File: src/rtl/pipeline_ctrl_if.sv
// Decode-stage <-> pipeline controller signal bundle: ID instruction info in, stage enables/flushes out.
// Handshake-free: every signal is level-valid in the cycle it is driven; there is no valid/ready pair.
interface pipeline_ctrl_if;
    logic [4:0] rs1_addr_id;
    logic [4:0] rs2_addr_id;
    logic [4:0] rd0_addr_id;
    logic       rs1_used;
    logic       rs2_used;
    logic       rd0_wr_en_id;
    logic       data_rd_en_id;
    logic       data_wr_en_id;
    logic       cond_jump;
    logic       jalr;
    logic       branch_taken;
    logic       dmem_ready;

    logic       pc_en;
    logic       pc_sel;
    logic       ifid_en;
    logic       ifid_flush;
    logic       idex_flush;
    logic       pipe_en;
    logic [1:0] jmp_src1;
    logic [1:0] jmp_src2;
    logic       mem_err;

    // Controller side: sole source of enables, flushes and forward selects.
    modport master (
        input  rs1_addr_id, rs2_addr_id, rd0_addr_id, rs1_used, rs2_used, rd0_wr_en_id,
               data_rd_en_id, data_wr_en_id, cond_jump, jalr, branch_taken, dmem_ready,
        output pc_en, pc_sel, ifid_en, ifid_flush, idex_flush, pipe_en, jmp_src1, jmp_src2, mem_err
    );

    modport slave (
        output rs1_addr_id, rs2_addr_id, rd0_addr_id, rs1_used, rs2_used, rd0_wr_en_id,
               data_rd_en_id, data_wr_en_id, cond_jump, jalr, branch_taken, dmem_ready,
        input  pc_en, pc_sel, ifid_en, ifid_flush, idex_flush, pipe_en, jmp_src1, jmp_src2, mem_err
    );
endinterface

File: src/rtl/pipeline_ctrl.sv
// Hazard/sequencing controller for the five-stage core: shadow scoreboard of EX/MA/WB destinations,
// jump-operand forward selects, load-use and branch-on-load stalls, taken-branch flush and memory freeze.
module pipeline_ctrl #(
    parameter int unsigned MEM_TIMEOUT = 255
) (
    input  logic              clk,
    input  logic              rst,
    pipeline_ctrl_if.master   bus,
    output logic [1:0]        fsm_state
);
    typedef enum logic [1:0] {
        INIT     = 2'd0,
        RUN      = 2'd1,
        MEM_WAIT = 2'd2
    } state_e;

    localparam logic [1:0] RD_ID = 2'd0;
    localparam logic [1:0] RD_EX = 2'd1;
    localparam logic [1:0] RD_MA = 2'd2;
    localparam logic [1:0] RD_WB = 2'd3;

    localparam logic [15:0] TIMEOUT = 16'(MEM_TIMEOUT);

    typedef struct packed {
        logic [4:0] rd;
        logic       wr;
        logic       ld;
        logic       mem;
    } sb_entry_t;

    state_e      state, state_nxt;
    sb_entry_t   sb_ex, sb_ma, sb_wb, id_entry;
    logic [15:0] wait_cnt, wait_nxt;
    logic        mem_err_q;

    logic        need1, need2, haz, frz;
    logic        m1_ex, m1_ma, m1_wb, m2_ex, m2_ma, m2_wb;
    logic        pc_en_w, pc_sel_w, ifid_en_w, ifid_flush_w, idex_flush_w, pipe_en_w;
    logic [1:0]  src1_w, src2_w;

    function automatic logic hit(input sb_entry_t e, input logic [4:0] src);
        return e.wr && (e.rd != 5'd0) && (e.rd == src);
    endfunction

    assign id_entry = '{rd:  bus.rd0_addr_id,
                        wr:  bus.rd0_wr_en_id,
                        ld:  bus.data_rd_en_id,
                        mem: bus.data_rd_en_id | bus.data_wr_en_id};

    assign need1 = bus.cond_jump | bus.jalr;
    assign need2 = bus.cond_jump;

    assign m1_ex = hit(sb_ex, bus.rs1_addr_id);
    assign m1_ma = hit(sb_ma, bus.rs1_addr_id);
    assign m1_wb = hit(sb_wb, bus.rs1_addr_id);
    assign m2_ex = hit(sb_ex, bus.rs2_addr_id);
    assign m2_ma = hit(sb_ma, bus.rs2_addr_id);
    assign m2_wb = hit(sb_wb, bus.rs2_addr_id);

    // Load data only exists at WB, so a jump source hitting a load in EX or MA must wait.
    assign haz = (need1 & ((m1_ex & sb_ex.ld) | (m1_ma & sb_ma.ld)))
               | (need2 & ((m2_ex & sb_ex.ld) | (m2_ma & sb_ma.ld)))
               | (bus.rs1_used & m1_ex & sb_ex.ld)
               | (bus.rs2_used & m2_ex & sb_ex.ld);

    assign frz = sb_ma.mem & ~bus.dmem_ready;

    always_comb begin
        state_nxt = state;
        case (state)
            INIT:     state_nxt = RUN;
            RUN:      if (frz) state_nxt = MEM_WAIT;
            MEM_WAIT: if (!frz) state_nxt = RUN;
            default:  state_nxt = INIT;
        endcase
    end

    always_comb begin
        src1_w       = RD_ID;
        src2_w       = RD_ID;
        pipe_en_w    = ~frz;
        pc_en_w      = ~frz & ~haz;
        ifid_en_w    = ~frz & ~haz;
        idex_flush_w = ~frz & haz;
        pc_sel_w     = bus.branch_taken & pc_en_w;
        ifid_flush_w = pc_sel_w;

        if (need1) begin
            if (m1_ex)      src1_w = RD_EX;
            else if (m1_ma) src1_w = RD_MA;
            else if (m1_wb) src1_w = RD_WB;
        end
        if (need2) begin
            if (m2_ex)      src2_w = RD_EX;
            else if (m2_ma) src2_w = RD_MA;
            else if (m2_wb) src2_w = RD_WB;
        end

        // Reset and the post-reset INIT cycle both squash IF/ID and EX while letting the back end drain.
        if (rst || state == INIT) begin
            pipe_en_w    = 1'b1;
            pc_en_w      = 1'b0;
            ifid_en_w    = 1'b0;
            idex_flush_w = 1'b1;
            pc_sel_w     = 1'b0;
            ifid_flush_w = 1'b1;
        end
        if (rst) begin
            src1_w = RD_ID;
            src2_w = RD_ID;
        end
    end

    // First frozen cycle (still in RUN) counts as wait cycle 1; saturate instead of wrapping.
    assign wait_nxt = (state == MEM_WAIT) ? ((wait_cnt == 16'hFFFF) ? wait_cnt : wait_cnt + 16'd1)
                                          : 16'd1;

    always_ff @(posedge clk) begin
        if (rst) begin
            state     <= INIT;
            sb_ex     <= '0;
            sb_ma     <= '0;
            sb_wb     <= '0;
            wait_cnt  <= '0;
            mem_err_q <= 1'b0;
        end else begin
            state <= state_nxt;
            if (pipe_en_w) begin
                sb_ex <= idex_flush_w ? '0 : id_entry;
                sb_ma <= sb_ex;
                sb_wb <= sb_ma;
            end
            if (frz && state != INIT) begin
                wait_cnt <= wait_nxt;
                if (wait_nxt == TIMEOUT) mem_err_q <= 1'b1;
            end
        end
    end

    assign bus.pc_en      = pc_en_w;
    assign bus.pc_sel     = pc_sel_w;
    assign bus.ifid_en    = ifid_en_w;
    assign bus.ifid_flush = ifid_flush_w;
    assign bus.idex_flush = idex_flush_w;
    assign bus.pipe_en    = pipe_en_w;
    assign bus.jmp_src1   = src1_w;
    assign bus.jmp_src2   = src2_w;
    assign bus.mem_err    = mem_err_q;
    assign fsm_state      = state;
endmodule

File: src/flat_wrapper.sv
// flat-port wrapper written by rule: the top's interface ports become plain ports
module pipeline_ctrl_flat 
#(
    parameter int unsigned MEM_TIMEOUT = 255
)
  (clk, rst, fsm_state, bus_rs1_addr_id, bus_rs2_addr_id, bus_rd0_addr_id, bus_rs1_used, bus_rs2_used, bus_rd0_wr_en_id, bus_data_rd_en_id, bus_data_wr_en_id, bus_cond_jump, bus_jalr, bus_branch_taken, bus_dmem_ready, bus_pc_en, bus_pc_sel, bus_ifid_en, bus_ifid_flush, bus_idex_flush, bus_pipe_en, bus_jmp_src1, bus_jmp_src2, bus_mem_err);
  pipeline_ctrl_if bus_i ();
  input  logic clk;
  input  logic rst;
  output logic [1:0] fsm_state;
  input wire logic [$bits(bus_i.rs1_addr_id)-1:0] bus_rs1_addr_id;
  input wire logic [$bits(bus_i.rs2_addr_id)-1:0] bus_rs2_addr_id;
  input wire logic [$bits(bus_i.rd0_addr_id)-1:0] bus_rd0_addr_id;
  input wire logic [$bits(bus_i.rs1_used)-1:0] bus_rs1_used;
  input wire logic [$bits(bus_i.rs2_used)-1:0] bus_rs2_used;
  input wire logic [$bits(bus_i.rd0_wr_en_id)-1:0] bus_rd0_wr_en_id;
  input wire logic [$bits(bus_i.data_rd_en_id)-1:0] bus_data_rd_en_id;
  input wire logic [$bits(bus_i.data_wr_en_id)-1:0] bus_data_wr_en_id;
  input wire logic [$bits(bus_i.cond_jump)-1:0] bus_cond_jump;
  input wire logic [$bits(bus_i.jalr)-1:0] bus_jalr;
  input wire logic [$bits(bus_i.branch_taken)-1:0] bus_branch_taken;
  input wire logic [$bits(bus_i.dmem_ready)-1:0] bus_dmem_ready;
  output wire logic [$bits(bus_i.pc_en)-1:0] bus_pc_en;
  output wire logic [$bits(bus_i.pc_sel)-1:0] bus_pc_sel;
  output wire logic [$bits(bus_i.ifid_en)-1:0] bus_ifid_en;
  output wire logic [$bits(bus_i.ifid_flush)-1:0] bus_ifid_flush;
  output wire logic [$bits(bus_i.idex_flush)-1:0] bus_idex_flush;
  output wire logic [$bits(bus_i.pipe_en)-1:0] bus_pipe_en;
  output wire logic [$bits(bus_i.jmp_src1)-1:0] bus_jmp_src1;
  output wire logic [$bits(bus_i.jmp_src2)-1:0] bus_jmp_src2;
  output wire logic [$bits(bus_i.mem_err)-1:0] bus_mem_err;
  assign bus_i.rs1_addr_id = bus_rs1_addr_id;
  assign bus_i.rs2_addr_id = bus_rs2_addr_id;
  assign bus_i.rd0_addr_id = bus_rd0_addr_id;
  assign bus_i.rs1_used = bus_rs1_used;
  assign bus_i.rs2_used = bus_rs2_used;
  assign bus_i.rd0_wr_en_id = bus_rd0_wr_en_id;
  assign bus_i.data_rd_en_id = bus_data_rd_en_id;
  assign bus_i.data_wr_en_id = bus_data_wr_en_id;
  assign bus_i.cond_jump = bus_cond_jump;
  assign bus_i.jalr = bus_jalr;
  assign bus_i.branch_taken = bus_branch_taken;
  assign bus_i.dmem_ready = bus_dmem_ready;
  assign bus_pc_en = bus_i.pc_en;
  assign bus_pc_sel = bus_i.pc_sel;
  assign bus_ifid_en = bus_i.ifid_en;
  assign bus_ifid_flush = bus_i.ifid_flush;
  assign bus_idex_flush = bus_i.idex_flush;
  assign bus_pipe_en = bus_i.pipe_en;
  assign bus_jmp_src1 = bus_i.jmp_src1;
  assign bus_jmp_src2 = bus_i.jmp_src2;
  assign bus_mem_err = bus_i.mem_err;
  pipeline_ctrl #(.MEM_TIMEOUT(MEM_TIMEOUT)) u_core (.clk(clk), .rst(rst), .bus(bus_i), .fsm_state(fsm_state));
endmodule
File: config.mk
export PLATFORM = ihp-sg13g2
export DESIGN_NAME = pipeline_ctrl_flat
export DESIGN_NICKNAME = d
export VERILOG_FILES = /design/src/rtl/pipeline_ctrl_if.sv /design/src/rtl/pipeline_ctrl.sv /design/src/flat_wrapper.sv
export SDC_FILE = /design/constraint.sdc
export NUM_CORES = 1
export LEC_CHECK = 0
export BUFFER_PORTS_ARGS = -buffer_cell sg13g2_buf_2
export CORE_ASPECT_RATIO = 1.75
export CORE_MARGIN = 20
export CORE_UTILIZATION = 50
export CTS_BUF_LIST = sg13g2_buf_4 sg13g2_buf_8
export CTS_CLUSTER_SIZE = 7
export DETAILED_ROUTE_END_ITERATION = 7
export GPL_ROUTABILITY_DRIVEN = 0
export PLACE_DENSITY = 0.86
export SETUP_SLACK_MARGIN = 0.1
export SYNTH_ARGS = -nofsm -noshare
export SYNTH_HDL_FRONTEND = slang
export SYNTH_SLANG_ARGS = --single-unit
File: constraint.sdc
create_clock -name clk -period 1.2 [get_ports clk]
set_input_delay 0.06 -clock clk [delete_from_list [all_inputs] [get_ports clk]]
set_output_delay 0.06 -clock clk [all_outputs]
set_load 0.1 [all_outputs]
# Word level (Yosys, flattened, before mapping)
# Index checks and enable logic that the tools add are counted.
[totals]
register_bits = 41
in_bits = 26
out_inout_bits = 13
wordCells = 89
[classes]
n_addsub = 1
n_eq_ne = 12
muxes = 21
n_bitwise = 24
reduce_logical = 18
[op_table]
columns = ["cell", "n"]
rows = [
  ["2-to-1 mux 16 bit", 2],
  ["== test 5 bit", 6],
  ["2-to-1 mux 2 bit", 12],
  ["adder 16 x 1 -> 16 bit (second input constant)", 1],
  ["== test 16 bit (second input constant)", 1],
  ["== test 16 x 8 -> 1 bit (second input constant)", 1],
  ["nonzero test 5 bit", 3],
  ["bitwise AND 1 bit", 14],
  ["logical AND 1 bit", 10],
  ["2-to-1 mux 8 bit", 1],
  ["bitwise OR 1 bit", 7],
  ["one-hot mux 2 bit (3 select lines)", 1],
  ["2-to-1 mux 1 bit", 5],
  ["AND reduction 2 bit", 2],
  ["inverter 1 bit", 3],
  ["== test 2 x 1 -> 1 bit (second input constant)", 1],
  ["== test 2 bit (second input constant)", 1],
  ["zero test 2 bit", 1],
  ["inequality test 2 x 1 -> 1 bit (second input constant)", 1],
  ["inequality test 2 bit (second input constant)", 1],
  ["nonzero test 2 bit", 1],
  ["logical OR 1 bit", 1],
]

# Logic depth before layout (Yosys ltp)
# Gate-level depths: netlist of the first run.
[logic_depth]
ltp_word = 13
mapped_depth = 8

# Worst setup path after synthesis of the first run
# OpenSTA, ideal clock, no wires.
[synth_path]
kind = "register to output"
from = "reg u_core.state[0], in the netlist u_core.fsm_state[0]"
to = "out bus_pc_en"
arrival_ns = 2.190
t_required_ns = 1.140
setup_slack_ns = -1.050
stages_incl_launch_ff = 5
cell_sequence = "dfrbpq_1 > nor2_1 > or2_1 > nor4_2 > buf_1"
[synth_via]
elab_chain_cells = 3
[synth_lines]
columns = ["item", "line_no", "source"]
rows = [
  ["start: declaration", "pipeline_ctrl.sv:31", "state_e state, state_nxt;"],
  ["start signal: assignment", "pipeline_ctrl.sv:127", "state <= state_nxt;"],
  ["zero test 2 bit", "pipeline_ctrl.sv:100", "if (rst || state == INIT) begin"],
  ["logical OR 1 bit", "pipeline_ctrl.sv:100", ""],
  ["2-to-1 mux 1 bit", "-", ""],
  ["end: declaration", "flat_wrapper.sv:23", "output wire logic [$bits(bus_i.pc_en)-1:0] bus_pc_en;"],
]
# Every way passes these cells.

# Final worst setup path of the first run
[layout_path]
from = "reg u_core.sb_ex[6] in the netlist's numbering"
to = "out bus_pc_sel"
[layout_via]
elab_chain_cells = 13
word_cells_on_any_way = 23
classes_between = "eq/ne: 2; mux: 1; bitwise: 16; reduce/logical: 4"
[layout_lines]
columns = ["item", "line_no", "source"]
rows = [
  ["start: declaration", "pipeline_ctrl.sv:32", "sb_entry_t sb_ex, sb_ma, sb_wb, id_entry;"],
  ["start signal: assignment", "pipeline_ctrl.sv:129", "sb_ex <= idex_flush_w ? '0 : id_entry;"],
  ["nonzero test 5 bit", "pipeline_ctrl.sv:42", "return e.wr && (e.rd != 5'd0) && (e.rd == src);"],
  ["logical AND 1 bit (2 in series)", "pipeline_ctrl.sv:42", ""],
  ["bitwise AND 1 bit (on tied branches)", "pipeline_ctrl.sv:61, pipeline_ctrl.sv:62", ""],
  ["bitwise OR 1 bit (on tied branches)", "pipeline_ctrl.sv:61, pipeline_ctrl.sv:62", ""],
  ["bitwise AND 1 bit (on tied branches)", "pipeline_ctrl.sv:61, pipeline_ctrl.sv:62", ""],
  ["bitwise OR 1 bit", "pipeline_ctrl.sv:62", "| (need2 & ((m2_ex & sb_ex.ld) | (m2_ma & sb_ma.ld)))"],
  ["bitwise OR 1 bit", "pipeline_ctrl.sv:63", "| (bus.rs1_used & m1_ex & sb_ex.ld)"],
  ["bitwise OR 1 bit *", "pipeline_ctrl.sv:64", "| (bus.rs2_used & m2_ex & sb_ex.ld);"],
  ["inverter 1 bit *", "pipeline_ctrl.sv:82", "pc_en_w = ~frz & ~haz;"],
  ["bitwise AND 1 bit *", "pipeline_ctrl.sv:82", ""],
  ["bitwise AND 1 bit *", "pipeline_ctrl.sv:85", "pc_sel_w = bus.branch_taken & pc_en_w;"],
  ["2-to-1 mux 1 bit *", "pipeline_ctrl.sv:100", ""],
  ["end: declaration", "flat_wrapper.sv:24", "output wire logic [$bits(bus_i.pc_sel)-1:0] bus_pc_sel;"],
]
# Every way passes the cells marked *; elsewhere a longest branch is shown, timed or not.

==> PnR_summary.wiki, run 1 <==
{| class="wikitable"
! Metric !! Value
|-
| Status || finished, violations left
|-
| Failing checks || negative setup slack
|-
| Number of nets in the layout || around 500
|-
| Total iterations of the first detailed-routing run || 5
|-
| Kind of critical path || register to output port
|-
| Pins over their fanout limit || 0
|-
| Worst r2r src || u_core.sb_ex[6]
|-
| Number of standard cells after synthesis || about 320
|-
| Worst Path Arrival || 1.54 ns
|-
| Residual DRC || 0
|-
| Final Critical Period || between 1.5 and 2 ns
|-
| Slew at the pin closest to its max-slew limit || 0.265 ns
|-
| RSZ-0062 raised after global routing || yes
|-
| Maximum ir drop on the vdd rail || 4.12 mV
|-
| Cell family contributing the most delay on the critical path || simple AND/OR/NAND/NOR gates
|-
| Residual overflow from global routing || 0
|-
| Chip height || between 150 and 200 um
|-
| Max Cap Violations || 0
|-
| Critical path fanouts, max || 3
|-
| Clock tree from TritonCTS || built
|-
| Total clock buffers created by CTS || 9
|-
| Ratio of cells with drive above 1 in the final layout || ~28%
|-
| Post-route cell area || 6610 um^2
|-
| Via count of the first global-routing pass || around 2.7k
|-
| Clock slew seen by the registers of the worst setup and hold paths || approximately 0.04 ns
|-
| Number of buffers inserted by hold repair at cts || 0
|-
| Origin of the worst min-delay path || bus_rd0_addr_id[1]
|-
| Routed wire per std cell || approximately 26 um
|-
| PnR Total Power || roughly 2.9 mW
|-
| Cells along the critical path || or4_1 > o21ai_1 > nor4_2 > a21o_1 > or2_1 > buf_1 > nor3_2 > buf_16
|-
| Normalized max-slew margin || between 80% and 90%
|-
| Count of inserted tapcells || 0
|-
| Final worst-path setup slack || -0.399 ns
|-
| Core occupancy in the finished layout || 75.9%
|-
| Endpoints failing setup || 31
|-
| Instance area at placement || a little under 6000 um^2
|-
| Count of boundary I/O pins || 39
|-
| Chip width || between 100 and 150 um
|-
| Delay of the slowest cell on the worst path || approximately 0.21 ns
|-
| Count of distinct cell types in the synthesized netlist || 27
|-
| Total number of yosys warnings || 1
|-
| Hold slack || ~0.028 ns
|-
| Depth of the worst hold-timing path || 2
|-
| Portion of the post-synthesis area used by sequential elements || a little over two fifths
|-
| Number of antenna violations at the first check in global routing || 0
|-
| Required time at the worst-slack endpoint || about 1.1 ns
|-
| Crit path buffers/inverters || 2
|-
| Mean area per synthesized cell || ~15 um^2
|-
| Core Footprint || about 8700 um^2
|-
| Setup skew after layout || 0.00713 ns
|-
| Hold EP || u_core.sb_ex[4]
|-
| Clock tree buffer depth || 2
|-
| Setup crit start kind || register
|-
| Static power due to leakage || around 180 nW
|-
| Commonest non-fill, non-tap cell in the layout || sg13g2_buf_1
|-
| Initial core utilization || 53.0%
|-
| Number of clock sinks || 41
|-
| Final WL || 12400 um
|-
| Reg-to-reg setup timing slack || -0.29 ns
|-
| Post-synthesis sequential element count || between 40 and 50
|-
| Total global-route track usage || 9.05%
|-
| Worst Reg2Reg Path Length in Cells || 9
|-
| Half-perimeter wire length of the detailed placement result || about 8500 um
|-
| Power density of the placed cells || ~430 nW/um^2
|-
| Number of levels the H-tree was split into || 3
|-
| Endpoint of the lowest-slack register-to-register path || u_core.sb_ex[2]
|-
| PortBufs || 38
|-
| Total via count after detailed routing || 2966
|-
| Slew Viols, Final || 0
|-
| Detail-routed via count per cell || between 6 and 7
|-
| Clock latency on the worst-skew pair || roughly 0.23 ns
|-
| Category of the worst setup path capture point || output port
|-
| Class of the tightest hold or removal check || primary input to register
|-
| DP Worst Slack || -0.130 ns
|-
| Number of core rows || 32
|-
| Summed instance area of the synthesized netlist || about 4600 um^2
|-
| Number of endpoints with negative hold slack in the final report || 0
|-
| Achievable frequency || about 0.63 GHz
|-
| Commonest non-fill, non-tap cells in the layout || sg13g2_buf_1, sg13g2_buf_2, sg13g2_tiehi
|-
| Layout-stage area growth over the synthesis result || 43.1%
|-
| Slowest stage cell on the critical path || sg13g2_or4_1
|-
| Tcrit/Tclk final || 133%
|-
| Final ANT Viol Nets || 0
|-
| Total die area || around 19000 um^2
|-
| Number of antenna repair diodes || 0
|-
| Largest net degree at the start of global routing || 9
|-
| Initial DRC count || ~220
|-
| Buffer type at the clock tree root || sg13g2_buf_4
|-
| First-pass GRT wire length || 18400 um
|}
-- synthesized netlist by cell type --
cell             count  share of area, %
sg13g2_nand2_1      37               5.8
sg13g2_nand4_1       5               1.2
sg13g2_o21ai_1      35               6.9
sg13g2_nor4_2        1              0.47
sg13g2_or4_1         3              0.94
sg13g2_dfrbpq_1     41                44
sg13g2_nand3_1       9               1.8
sg13g2_xor2_1       14               4.4
sg13g2_nor2b_1       5              0.98
sg13g2_a21o_1       11               3.0
sg13g2_nand3b_1      1              0.28
sg13g2_a21oi_1      33               6.5
sg13g2_tiehi         1              0.16
sg13g2_nand2b_1      6               1.2
sg13g2_nor3_2        1              0.35
sg13g2_inv_1        14               1.7
sg13g2_nor3_1       18               3.5
sg13g2_buf_1        10               1.6
sg13g2_nor4_1        8               1.9
sg13g2_buf_2         2              0.39
sg13g2_and2_1        8               1.6
sg13g2_xnor2_1      17               5.3
sg13g2_nor2_2        1              0.24
sg13g2_or2_1         5              0.98
sg13g2_and4_1        1              0.31
sg13g2_nor2_1       27               4.2
sg13g2_and3_1        3              0.83
-- power breakdown --
part	switching (mW)	total [mW]	internal, mW
registers	0.0184	1.90	1.88
logic	0.187	0.329	0.142
clock network	0.334	0.627	0.293
-- state kept, by name, indices dropped and copies added (netlist names) --
| name | count |
|---|---|
| u_core.bus.mem_err | 1 |
| u_core.sb_ex | 8 |
| u_core.sb_ma | 8 |
| u_core.fsm_state | 2 |
| u_core.wait_cnt | 16 |
| u_core.sb_wb | 6 |
-- layout make-up --
class / count / area, um^2
Multi-Input combinational cell: 249 / 2680
Fill cell: 363 / 2100
Sequential cell: 41 / 2040
Timing Repair Buffer: 119 / 1340
Tie cell: 41 / 298
Clock buffer: 9 / 131
Inverter: 14 / 81.6
Clock inverter: 7 / 38.1
-- per-stage QoR --
step,cells,TNS (ns)
floorplan,357,-11.91
CTS,474,-4.13
detailed placement,441,-1.23
global placement,441,-0.661
global route,480,-8.04
finish,480,-5.63
-- cell families after synthesis --
family,share of synthesized area (%)
other cells,0.157
buf+inv,3.62
compound gates,16.4
simple gates,26.6
xor+xnor,9.75
flops,43.5
-- worst max path at each step --
stage / startpoint / slack (ns) / cells after the start / endpoint
after floorplan: u_core.sb_ex[3] / -0.86 / 6 / u_core.sb_ex[0]
after global placement: u_core.sb_ex[3] / -0.07 / 7 / u_core.sb_ex[2]
after detailed placement: u_core.sb_ex[3] / -0.13 / 7 / u_core.sb_ex[6]
after CTS: u_core.sb_ex[6] / -0.39 / 7 / bus_ifid_flush
after global routing: u_core.sb_ex[5] / -0.48 / 9 / bus_idex_flush
final: u_core.sb_ex[6] / -0.40 / 8 / bus_pc_sel
-- metal layers --
metal   share of wire, %  vias to the layer above  routed length (um)  global-route usage (%)
Metal3                31                      218                3920                    9.99
Metal1                 -                     1398                   -                       -
Metal4                13                        5                1660                    1.15
Metal2                55                     1345                6830                    27.2
Metal5              0.30                        -                  37                       0
-- worst reg2reg max path, stage by stage (launching register included) --
cell,delay [ns]
sg13g2_dfrbpq_2,0.20
sg13g2_or4_1,0.21
sg13g2_o21ai_1,0.19
sg13g2_nor4_2,0.10
sg13g2_a21o_1,0.15
sg13g2_nor4_2,0.16
sg13g2_buf_1,0.10
sg13g2_buf_2,0.08
sg13g2_buf_8,0.08
sg13g2_a21o_1,0.11
-- repair_timing --
item	4_1_cts	5_1_grt
setup buffers	17	6
pin swaps	29	28
resized for setup	45	15
cloned	0	0
setup endpoints to repair	34	47
Power figures use the tool's default switching activity.
==> run 2: changes to the inputs <==
--- a/config.mk
+++ b/config.mk
@@ -13,7 +13,7 @@
 export CTS_CLUSTER_SIZE = 7
 export DETAILED_ROUTE_END_ITERATION = 7
 export GPL_ROUTABILITY_DRIVEN = 0
-export PLACE_DENSITY = 0.86
+export PLACE_DENSITY = 0.83
 export SETUP_SLACK_MARGIN = 0.1
 export SYNTH_ARGS = -nofsm -noshare
 export SYNTH_HDL_FRONTEND = slang
==> constraint.sdc (replaced) <==
create_clock -name clk -period 1.9 [get_ports clk]
set_input_delay 0.095 -clock clk [delete_from_list [all_inputs] [get_ports clk]]
set_output_delay 0.095 -clock clk [all_outputs]
set_load 0.1 [all_outputs]
==> PnR_summary.wiki, run 2 (synthesis gave the netlist of run 1 again) <==
{| class="wikitable"
! Metric !! Value
|-
| Chip width || 113 um (unchanged)
|-
| Post-route cell area || 5480 um^2 (-17%)
|-
| Count of boundary I/O pins || 39 (unchanged)
|-
| PortBufs || 38 (unchanged)
|-
| Number of nets in the layout || 436 (-13%)
|-
| Number of levels the H-tree was split into || 3 (unchanged)
|-
| Tcrit/Tclk final || 87.9%
|-
| Detail-routed via count per cell || 6.02 (-2.5%)
|-
| Number of antenna repair diodes || 0 (unchanged)
|-
| Total clock buffers created by CTS || 9 (unchanged)
|-
| Layout-stage area growth over the synthesis result || 18.7%
|-
| Category of the worst setup path capture point || output port
|-
| Setup skew after layout || 0.00397 ns (-0.00316 ns)
|-
| Initial DRC count || 173 (-20%)
|-
| Number of fill cells || 480 (+32%)
|-
| Number of clock sinks || 41 (unchanged)
|-
| Slew Viols, Final || 0 (unchanged)
|-
| Half-perimeter wire length of the detailed placement result || 7540 um (-11%)
|-
| Number of core rows || 32 (unchanged)
|-
| Residual DRC || 0 (unchanged)
|-
| Top Registers || u_core.wait_cnt x16, u_core.sb_ex x8, u_core.sb_ma x8
|-
| Commonest non-fill, non-tap cell in the layout || sg13g2_tiehi
|-
| Slew at the pin closest to its max-slew limit || 0.430 ns (+0.164 ns)
|-
| Chip height || 167 um (unchanged)
|-
| Status || complete, no violations
|-
| Ratio of cells with drive above 1 in the final layout || 13.5% (-14 points)
|-
| PnR Total Power || 1.74 mW (-39%)
|-
| Largest net degree at the start of global routing || 9 (unchanged)
|-
| Initial core utilization || 53.0% (unchanged)
|-
| Commonest non-fill, non-tap cells in the layout || sg13g2_tiehi, sg13g2_nand2_1, sg13g2_dfrbpq_1
|-
| Setup Buffers After CTS || 0 (-17)
|-
| Endpoints failing setup || 0 (-100%)
|-
| Core Footprint || 8710 um^2 (unchanged)
|-
| Clock tree from TritonCTS || built
|-
| Total iterations of the first detailed-routing run || 4 (-1)
|-
| Final WL || 9390 um (-25%)
|-
| Max reg flops || 16 (unchanged)
|-
| Worst Path Arrival || 1.57 ns (+0.03 ns)
|-
| Clock latency on the worst-skew pair || 0.23 ns (about the same)
|-
| Total die area || 18800 um^2 (unchanged)
|-
| Delay of the slowest cell on the worst path || 0.27 ns (+0.06 ns)
|-
| Required time at the worst-slack endpoint || 1.80 ns (+0.66 ns)
|-
| Clock slew seen by the registers of the worst setup and hold paths || 0.05 ns (about the same)
|-
| Buffer type at the clock tree root || sg13g2_buf_4
|-
| Startpoint of the most critical setup path || u_core.sb_ex[5]
|-
| Class of the tightest hold or removal check || primary input to register
|-
| Kind of critical path || register to output port
|-
| Max Cap Violations || 0 (unchanged)
|-
| First-pass GRT wire length || 14400 um (-22%)
|-
| Count of inserted tapcells || 0 (unchanged)
|-
| Setup crit start kind || register
|-
| Final Critical Period || approximately 1.7 ns
|-
| Worst r2r src || u_core.wait_cnt[0]
|-
| Instance area at placement || 5300 um^2 (-11%)
|-
| Power density of the placed cells || 317 nW/um^2 (-27%)
|-
| Slowest stage cell on the critical path || sg13g2_buf_2
|-
| Achievable frequency || around 0.60 GHz
|-
| Via count of the first global-routing pass || 2289 (-15%)
|-
| Number of endpoints with negative hold slack in the final report || 0 (unchanged)
|-
| Maximum ir drop on the vdd rail || 2.44 mV (-41%)
|-
| Origin of the worst min-delay path || bus_rd0_addr_id[3]
|-
| Static power due to leakage || 219 nW (+21%)
|-
| Residual overflow from global routing || 0 (unchanged)
|-
| Total via count after detailed routing || 2499 (-16%)
|-
| Cell type with the highest occurrence count on the critical path || sg13g2_nor4_2
|-
| Pins over their fanout limit || 0 (unchanged)
|-
| Register name with the most flops || u_core.wait_cnt
|-
| Normalized max-slew margin || 82.9% (-6.6 points)
|-
| Total global-route track usage || 6.94% (-2.1 points)
|-
| Cells along the critical path || or4_1 > o21ai_1 > nor4_2 > a21o_1 > nor4_2 > buf_2
|-
| RSZ-0062 raised after global routing || no
|-
| Critical path fanouts, max || 5 (+2)
|-
| Routed wire per std cell || 22.6 um (-13%)
|-
| Number of antenna violations at the first check in global routing || 0 (unchanged)
|-
| Clock tree buffer depth || 2 (unchanged)
|-
| Post-route setup TNS || 0 ns (+5.63 ns)
|-
| Final ANT Viol Nets || 0 (unchanged)
|}
run 2: cell count changes in the layout (fill, tap and decap cells not counted), moves of 8 or more:
| cell | delta |
|---|---|
| sg13g2_nor3_1 | +12 |
| sg13g2_buf_2 | -12 |
| sg13g2_buf_1 | -38 |
| sg13g2_a21oi_2 | -8 |
| sg13g2_nor3_2 | -12 |
| sg13g2_dfrbpq_2 | -11 |
| sg13g2_nor2_2 | -9 |
| sg13g2_nor2_1 | +9 |
| sg13g2_a21oi_1 | +8 |
| sg13g2_dfrbpq_1 | +11 |
run 2: per-layer routing:
layer,GRT usage (%),wire length [um],up-vias
Metal2,20.9,5500,1129
Metal5,0,0,-
Metal1,-,-,1269
Metal3,8.34,3270,101
Metal4,0,617,0
run 2: worst max-delay path: cells and delay by family (launching register included):
family	cells	cell delay, ns
AND/OR/NAND/NOR	3	0.51
AO/OA/AOI/OAI	2	0.31
buffers and inverters	1	0.27
flip-flops	1	0.24
run 2: repair_timing:
action | CTS | global route
resized for setup | 0 | 2
hold buffers | 0 | 0
endpoints found under the setup margin | 0 | 2
run 2: worst paths after layout:
| check | to | slack (ns) | depth (start not counted) |
|---|---|---|---|
| setup / recovery | bus_pc_en | 0.23 | 6 |
| hold / removal | u_core.sb_ex[6] | 0.05 | 2 |
| setup reg to reg | u_core.wait_cnt[7] | 0.30 | 6 |
| hold reg to reg | u_core.sb_ma[0] | 0.29 | 2 |
run 2: report_power, final:
part	switching (mW)	total, mW	internal (mW)
Sequential	0.0140	1.20	1.19
Clock	0.210	0.395	0.185
Combinational	0.0904	0.145	0.0546
run 2: metrics by stage:
step	cells	setup slack, ns	hold WS [ns]	utilization, %
2_1_floorplan	357	-0.163	0.219	-
3_3_place_gp	399	0.376	0.283	60.9
3_5_place_dp	399	0.320	0.283	60.9
4_1_cts	415	0.201	0.0412	62.8
5_1_grt	415	0.119	0.0246	62.9
6_report	415	0.230	0.0500	62.9
run 2: cell type report:
| cell class | instances | area, um^2 | area share [%] |
|---|---|---|---|
| multi-input cells | 249 | 2450 | 44.7 |
| flip-flops and latches | 41 | 2020 | 36.8 |
| repair buffers | 54 | 472 | 8.61 |
| tie cells | 41 | 298 | 5.43 |
| clock buffers | 9 | 131 | 2.38 |
| inverters | 14 | 76.2 | 1.39 |
| clock inverters | 7 | 38.1 | 0.695 |
==> run 3: changes to the inputs <==
--- a/config.mk
+++ b/config.mk
@@ -6,6 +6,7 @@
 export NUM_CORES = 1
 export LEC_CHECK = 0
 export BUFFER_PORTS_ARGS = -buffer_cell sg13g2_buf_2
+export CAP_MARGIN = 20
 export CORE_ASPECT_RATIO = 1.75
 export CORE_MARGIN = 20
 export CORE_UTILIZATION = 50
@@ -13,7 +14,7 @@
 export CTS_CLUSTER_SIZE = 7
 export DETAILED_ROUTE_END_ITERATION = 7
 export GPL_ROUTABILITY_DRIVEN = 0
-export PLACE_DENSITY = 0.83
+export PLACE_DENSITY = 0.86
 export SETUP_SLACK_MARGIN = 0.1
 export SYNTH_ARGS = -nofsm -noshare
 export SYNTH_HDL_FRONTEND = slang
==> constraint.sdc (replaced) <==
create_clock -name clk -period 1.3 [get_ports clk]
set_input_delay 0.065 -clock clk [delete_from_list [all_inputs] [get_ports clk]]
set_output_delay 0.065 -clock clk [all_outputs]
set_load 0.1 [all_outputs]
==> PnR_summary.wiki, run 3 (synthesis gave the netlist of run 1 again) <==
{| class="wikitable"
! Metric !! Value
|-
| Buffer type at the clock tree root || sg13g2_buf_4
|-
| Final worst-path setup slack || -0.373 ns (-0.604 ns)
|-
| Endpoints failing setup || 17 (+17)
|-
| Max Cap Violations || 0 (unchanged)
|-
| Category of the worst setup path capture point || output port
|-
| Total iterations of the first detailed-routing run || 4 (unchanged)
|-
| Residual overflow from global routing || 0 (unchanged)
|-
| Number of buffers inserted by hold repair at cts || 0 (unchanged)
|-
| Ratio of cells with drive above 1 in the final layout || 25.8% (+12 points)
|-
| Part of the total power dissipated in sequential elements || 67.1% (-1.8 points)
|-
| Total clock buffers created by CTS || 9 (unchanged)
|-
| PnR Total Power || 2.61 mW (+50%)
|-
| Core occupancy in the finished layout || 73.5% (+11 points)
|-
| Largest net degree at the start of global routing || 9 (unchanged)
|-
| Hold slack || 0.0255 ns (-0.0245 ns)
|-
| Count of boundary I/O pins || 39 (unchanged)
|-
| Final std cells w/o fill || 465 (+12%)
|-
| Class of the tightest hold or removal check || primary input to register
|-
| Max reg flops || 16 (unchanged)
|-
| Status || finished, violations left
|-
| Combinational power share || 11.1% (+2.8 points)
|-
| Number of nets in the layout || 486 (+11%)
|-
| Routed wire per std cell || 25.3 um (+12%)
|-
| Kind of critical path || register to output port
|-
| Fraction of Metal3 tracks used by global routing || 8.87% (+0.52 points)
|-
| Layout-stage area growth over the synthesis result || 38.6%
|-
| Initial DRC count || 215 (+24%)
|-
| Metal2 wire length || 6780 um (+23%)
|-
| Commonest non-fill, non-tap cells in the layout || sg13g2_buf_2, sg13g2_buf_1, sg13g2_tiehi
|-
| Metal2 usage in global routing || 25.0% (+4.1 points)
|-
| Total die area || 18800 um^2 (unchanged)
|-
| Total Metal4 wirelength after detailed routing || 1220 um (+97%)
|-
| Residual DRC || 0 (unchanged)
|-
| Metal4 routing resource usage after global routing || 0.702% (+0.70 points)
|-
| PortBufs || 38 (unchanged)
|-
| Sequential cell area || 2040 um^2 (+0.99%)
|-
| Maximum ir drop on the vdd rail || 5.97 mV (+140%)
|-
| Normalized max-slew margin || 90.3% (+7.4 points)
|-
| Final WL || 11700 um (+25%)
|-
| Required time at the worst-slack endpoint || 1.24 ns (-0.56 ns)
|-
| Top Registers || u_core.wait_cnt x16, u_core.sb_ex x8, u_core.sb_ma x8
|-
| Slew at the pin closest to its max-slew limit || 0.244 ns (-0.185 ns)
|-
| Setup skew after layout || 0.00361 ns (-0.000364 ns)
|-
| Setup crit start kind || register
|-
| Core Footprint || 8710 um^2 (unchanged)
|-
| Chip height || 167 um (unchanged)
|-
| Combined area of the multi-input logic cells || 2620 um^2 (+6.7%)
|-
| Clock group share of total power || 21.9% (-0.8 points)
|-
| Post-route cell area || 6400 um^2 (+17%)
|-
| Slew Viols, Final || 0 (unchanged)
|-
| Tcrit/Tclk final || 129%
|-
| Final ANT Viol Nets || 0 (unchanged)
|-
| Instance area at placement || 5680 um^2 (+7.2%)
|-
| Worst Path Arrival || 1.61 ns (+0.04 ns)
|-
| Power density of the placed cells || 409 nW/um^2 (+29%)
|-
| Total instance count after detailed placement || 422 (+5.8%)
|-
| RSZ-0062 raised after global routing || yes
|-
| Detail-routed via count per cell || 6.09 (+1.1%)
|-
| Commonest non-fill, non-tap cell in the layout || sg13g2_buf_2
|-
| Clock latency on the worst-skew pair || 0.23 ns (about the same)
|-
| Number of clock sinks || 41 (unchanged)
|-
| Pins over their fanout limit || 0 (unchanged)
|-
| Post-route setup TNS || -4.93 ns (-4.93 ns)
|-
| Number of levels the H-tree was split into || 3 (unchanged)
|-
| Sw frac || 18.5% (+0.46 points)
|-
| GRT Max-Usage Layer || Metal2
|-
| Half-perimeter wire length of the detailed placement result || 8410 um (+11%)
|-
| Clock slew seen by the registers of the worst setup and hold paths || 0.04 ns (about the same)
|-
| Number of core rows || 32 (unchanged)
|-
| Number of endpoints with negative hold slack in the final report || 0 (unchanged)
|-
| Total global-route track usage || 8.15% (+1.2 points)
|-
| Clock tree buffer depth || 2 (unchanged)
|-
| Via count of the first global-routing pass || 2502 (+9.3%)
|-
| Depth of the worst hold-timing path || 2 (unchanged)
|-
| Worst Reg2Reg Path Length in Cells || 13 (+7)
|-
| Final Critical Period || between 1.5 and 2 ns
|-
| DP Worst Slack || -0.0521 ns (-0.372 ns)
|-
| Int Power || 2.13 mW (+49%)
|-
| Routed wire length on Metal3 || 3750 um (+15%)
|-
| Total via count after detailed routing || 2830 (+13%)
|-
| First-pass GRT wire length || 16600 um (+15%)
|-
| Count of inserted tapcells || 0 (unchanged)
|-
| Achievable frequency || ~0.6 GHz
|-
| Initial core utilization || 53.0% (unchanged)
|-
| Chip width || 113 um (unchanged)
|-
| Register name with the most flops || u_core.wait_cnt
|-
| Number of antenna violations at the first check in global routing || 0 (unchanged)
|-
| Number of antenna repair diodes || 0 (unchanged)
|-
| Critical path fanouts, max || 4 (-1)
|-
| Number of fill cells || 376 (-22%)
|-
| Static power due to leakage || 192 nW (-13%)
|-
| Failing checks || negative setup slack
|-
| Net switching power || 0.484 mW (+54%)
|-
| Clock tree from TritonCTS || built
|}
==> run 3: area by class of cell <==
type / count / share of cell area [%]
tie cells: 41 / 4.65
multi-input cells: 249 / 40.9
flip-flops and latches: 41 / 31.8
inverters: 14 / 1.28
clock inverters: 7 / 0.596
clock buffers: 9 / 2.04
repair buffers: 104 / 18.7
==> run 3: critical path: stages, from the launching register on <==
cell,delay [ns]
sg13g2_dfrbpq_2,0.19
sg13g2_buf_4,0.09
sg13g2_buf_8,0.07
sg13g2_buf_16,0.06
sg13g2_xnor2_1,0.09
sg13g2_nand3_1,0.15
sg13g2_nor4_1,0.19
sg13g2_a21o_1,0.15
sg13g2_or2_1,0.11
sg13g2_o21ai_1,0.14
sg13g2_buf_16,0.13
==> run 3: worst paths after layout <==
check,startpoint,to,slack [ns]
hold reg to reg,u_core.sb_wb[2],u_core.sb_wb[2],0.31
setup / recovery,u_core.sb_ex[3],bus_ifid_flush,-0.37
setup reg to reg,u_core.sb_ex[3],u_core.sb_ex[2],-0.31
hold / removal,rst,u_core.wait_cnt[14],0.03
==> run 3: repair_timing <==
item | CTS | global route
resized for setup | 35 | 33
setup endpoints to repair | 29 | 35
setup buffers | 16 | 11
pin swaps | 21 | 42
==> run 3: metal layers <==
metal / up-vias / part of all wire, %
Metal3: 158 / 32
Metal1: 1371 / -
Metal4: 2 / 10
Metal2: 1299 / 58
Metal5: - / 0
==> run 3: power by group through the flow <==
| stage | Sequential (mW) | Combinational [mW] | Clock (mW) |
|---|---|---|---|
| floorplan | 1.78 | 0.140 | 0 |
| global placement | 1.77 | 0.245 | 0 |
| detailed placement | 1.77 | 0.253 | 0 |
| CTS | 1.75 | 0.267 | 0.582 |
| global route | 1.75 | 0.305 | 0.635 |
| finish | 1.75 | 0.289 | 0.571 |
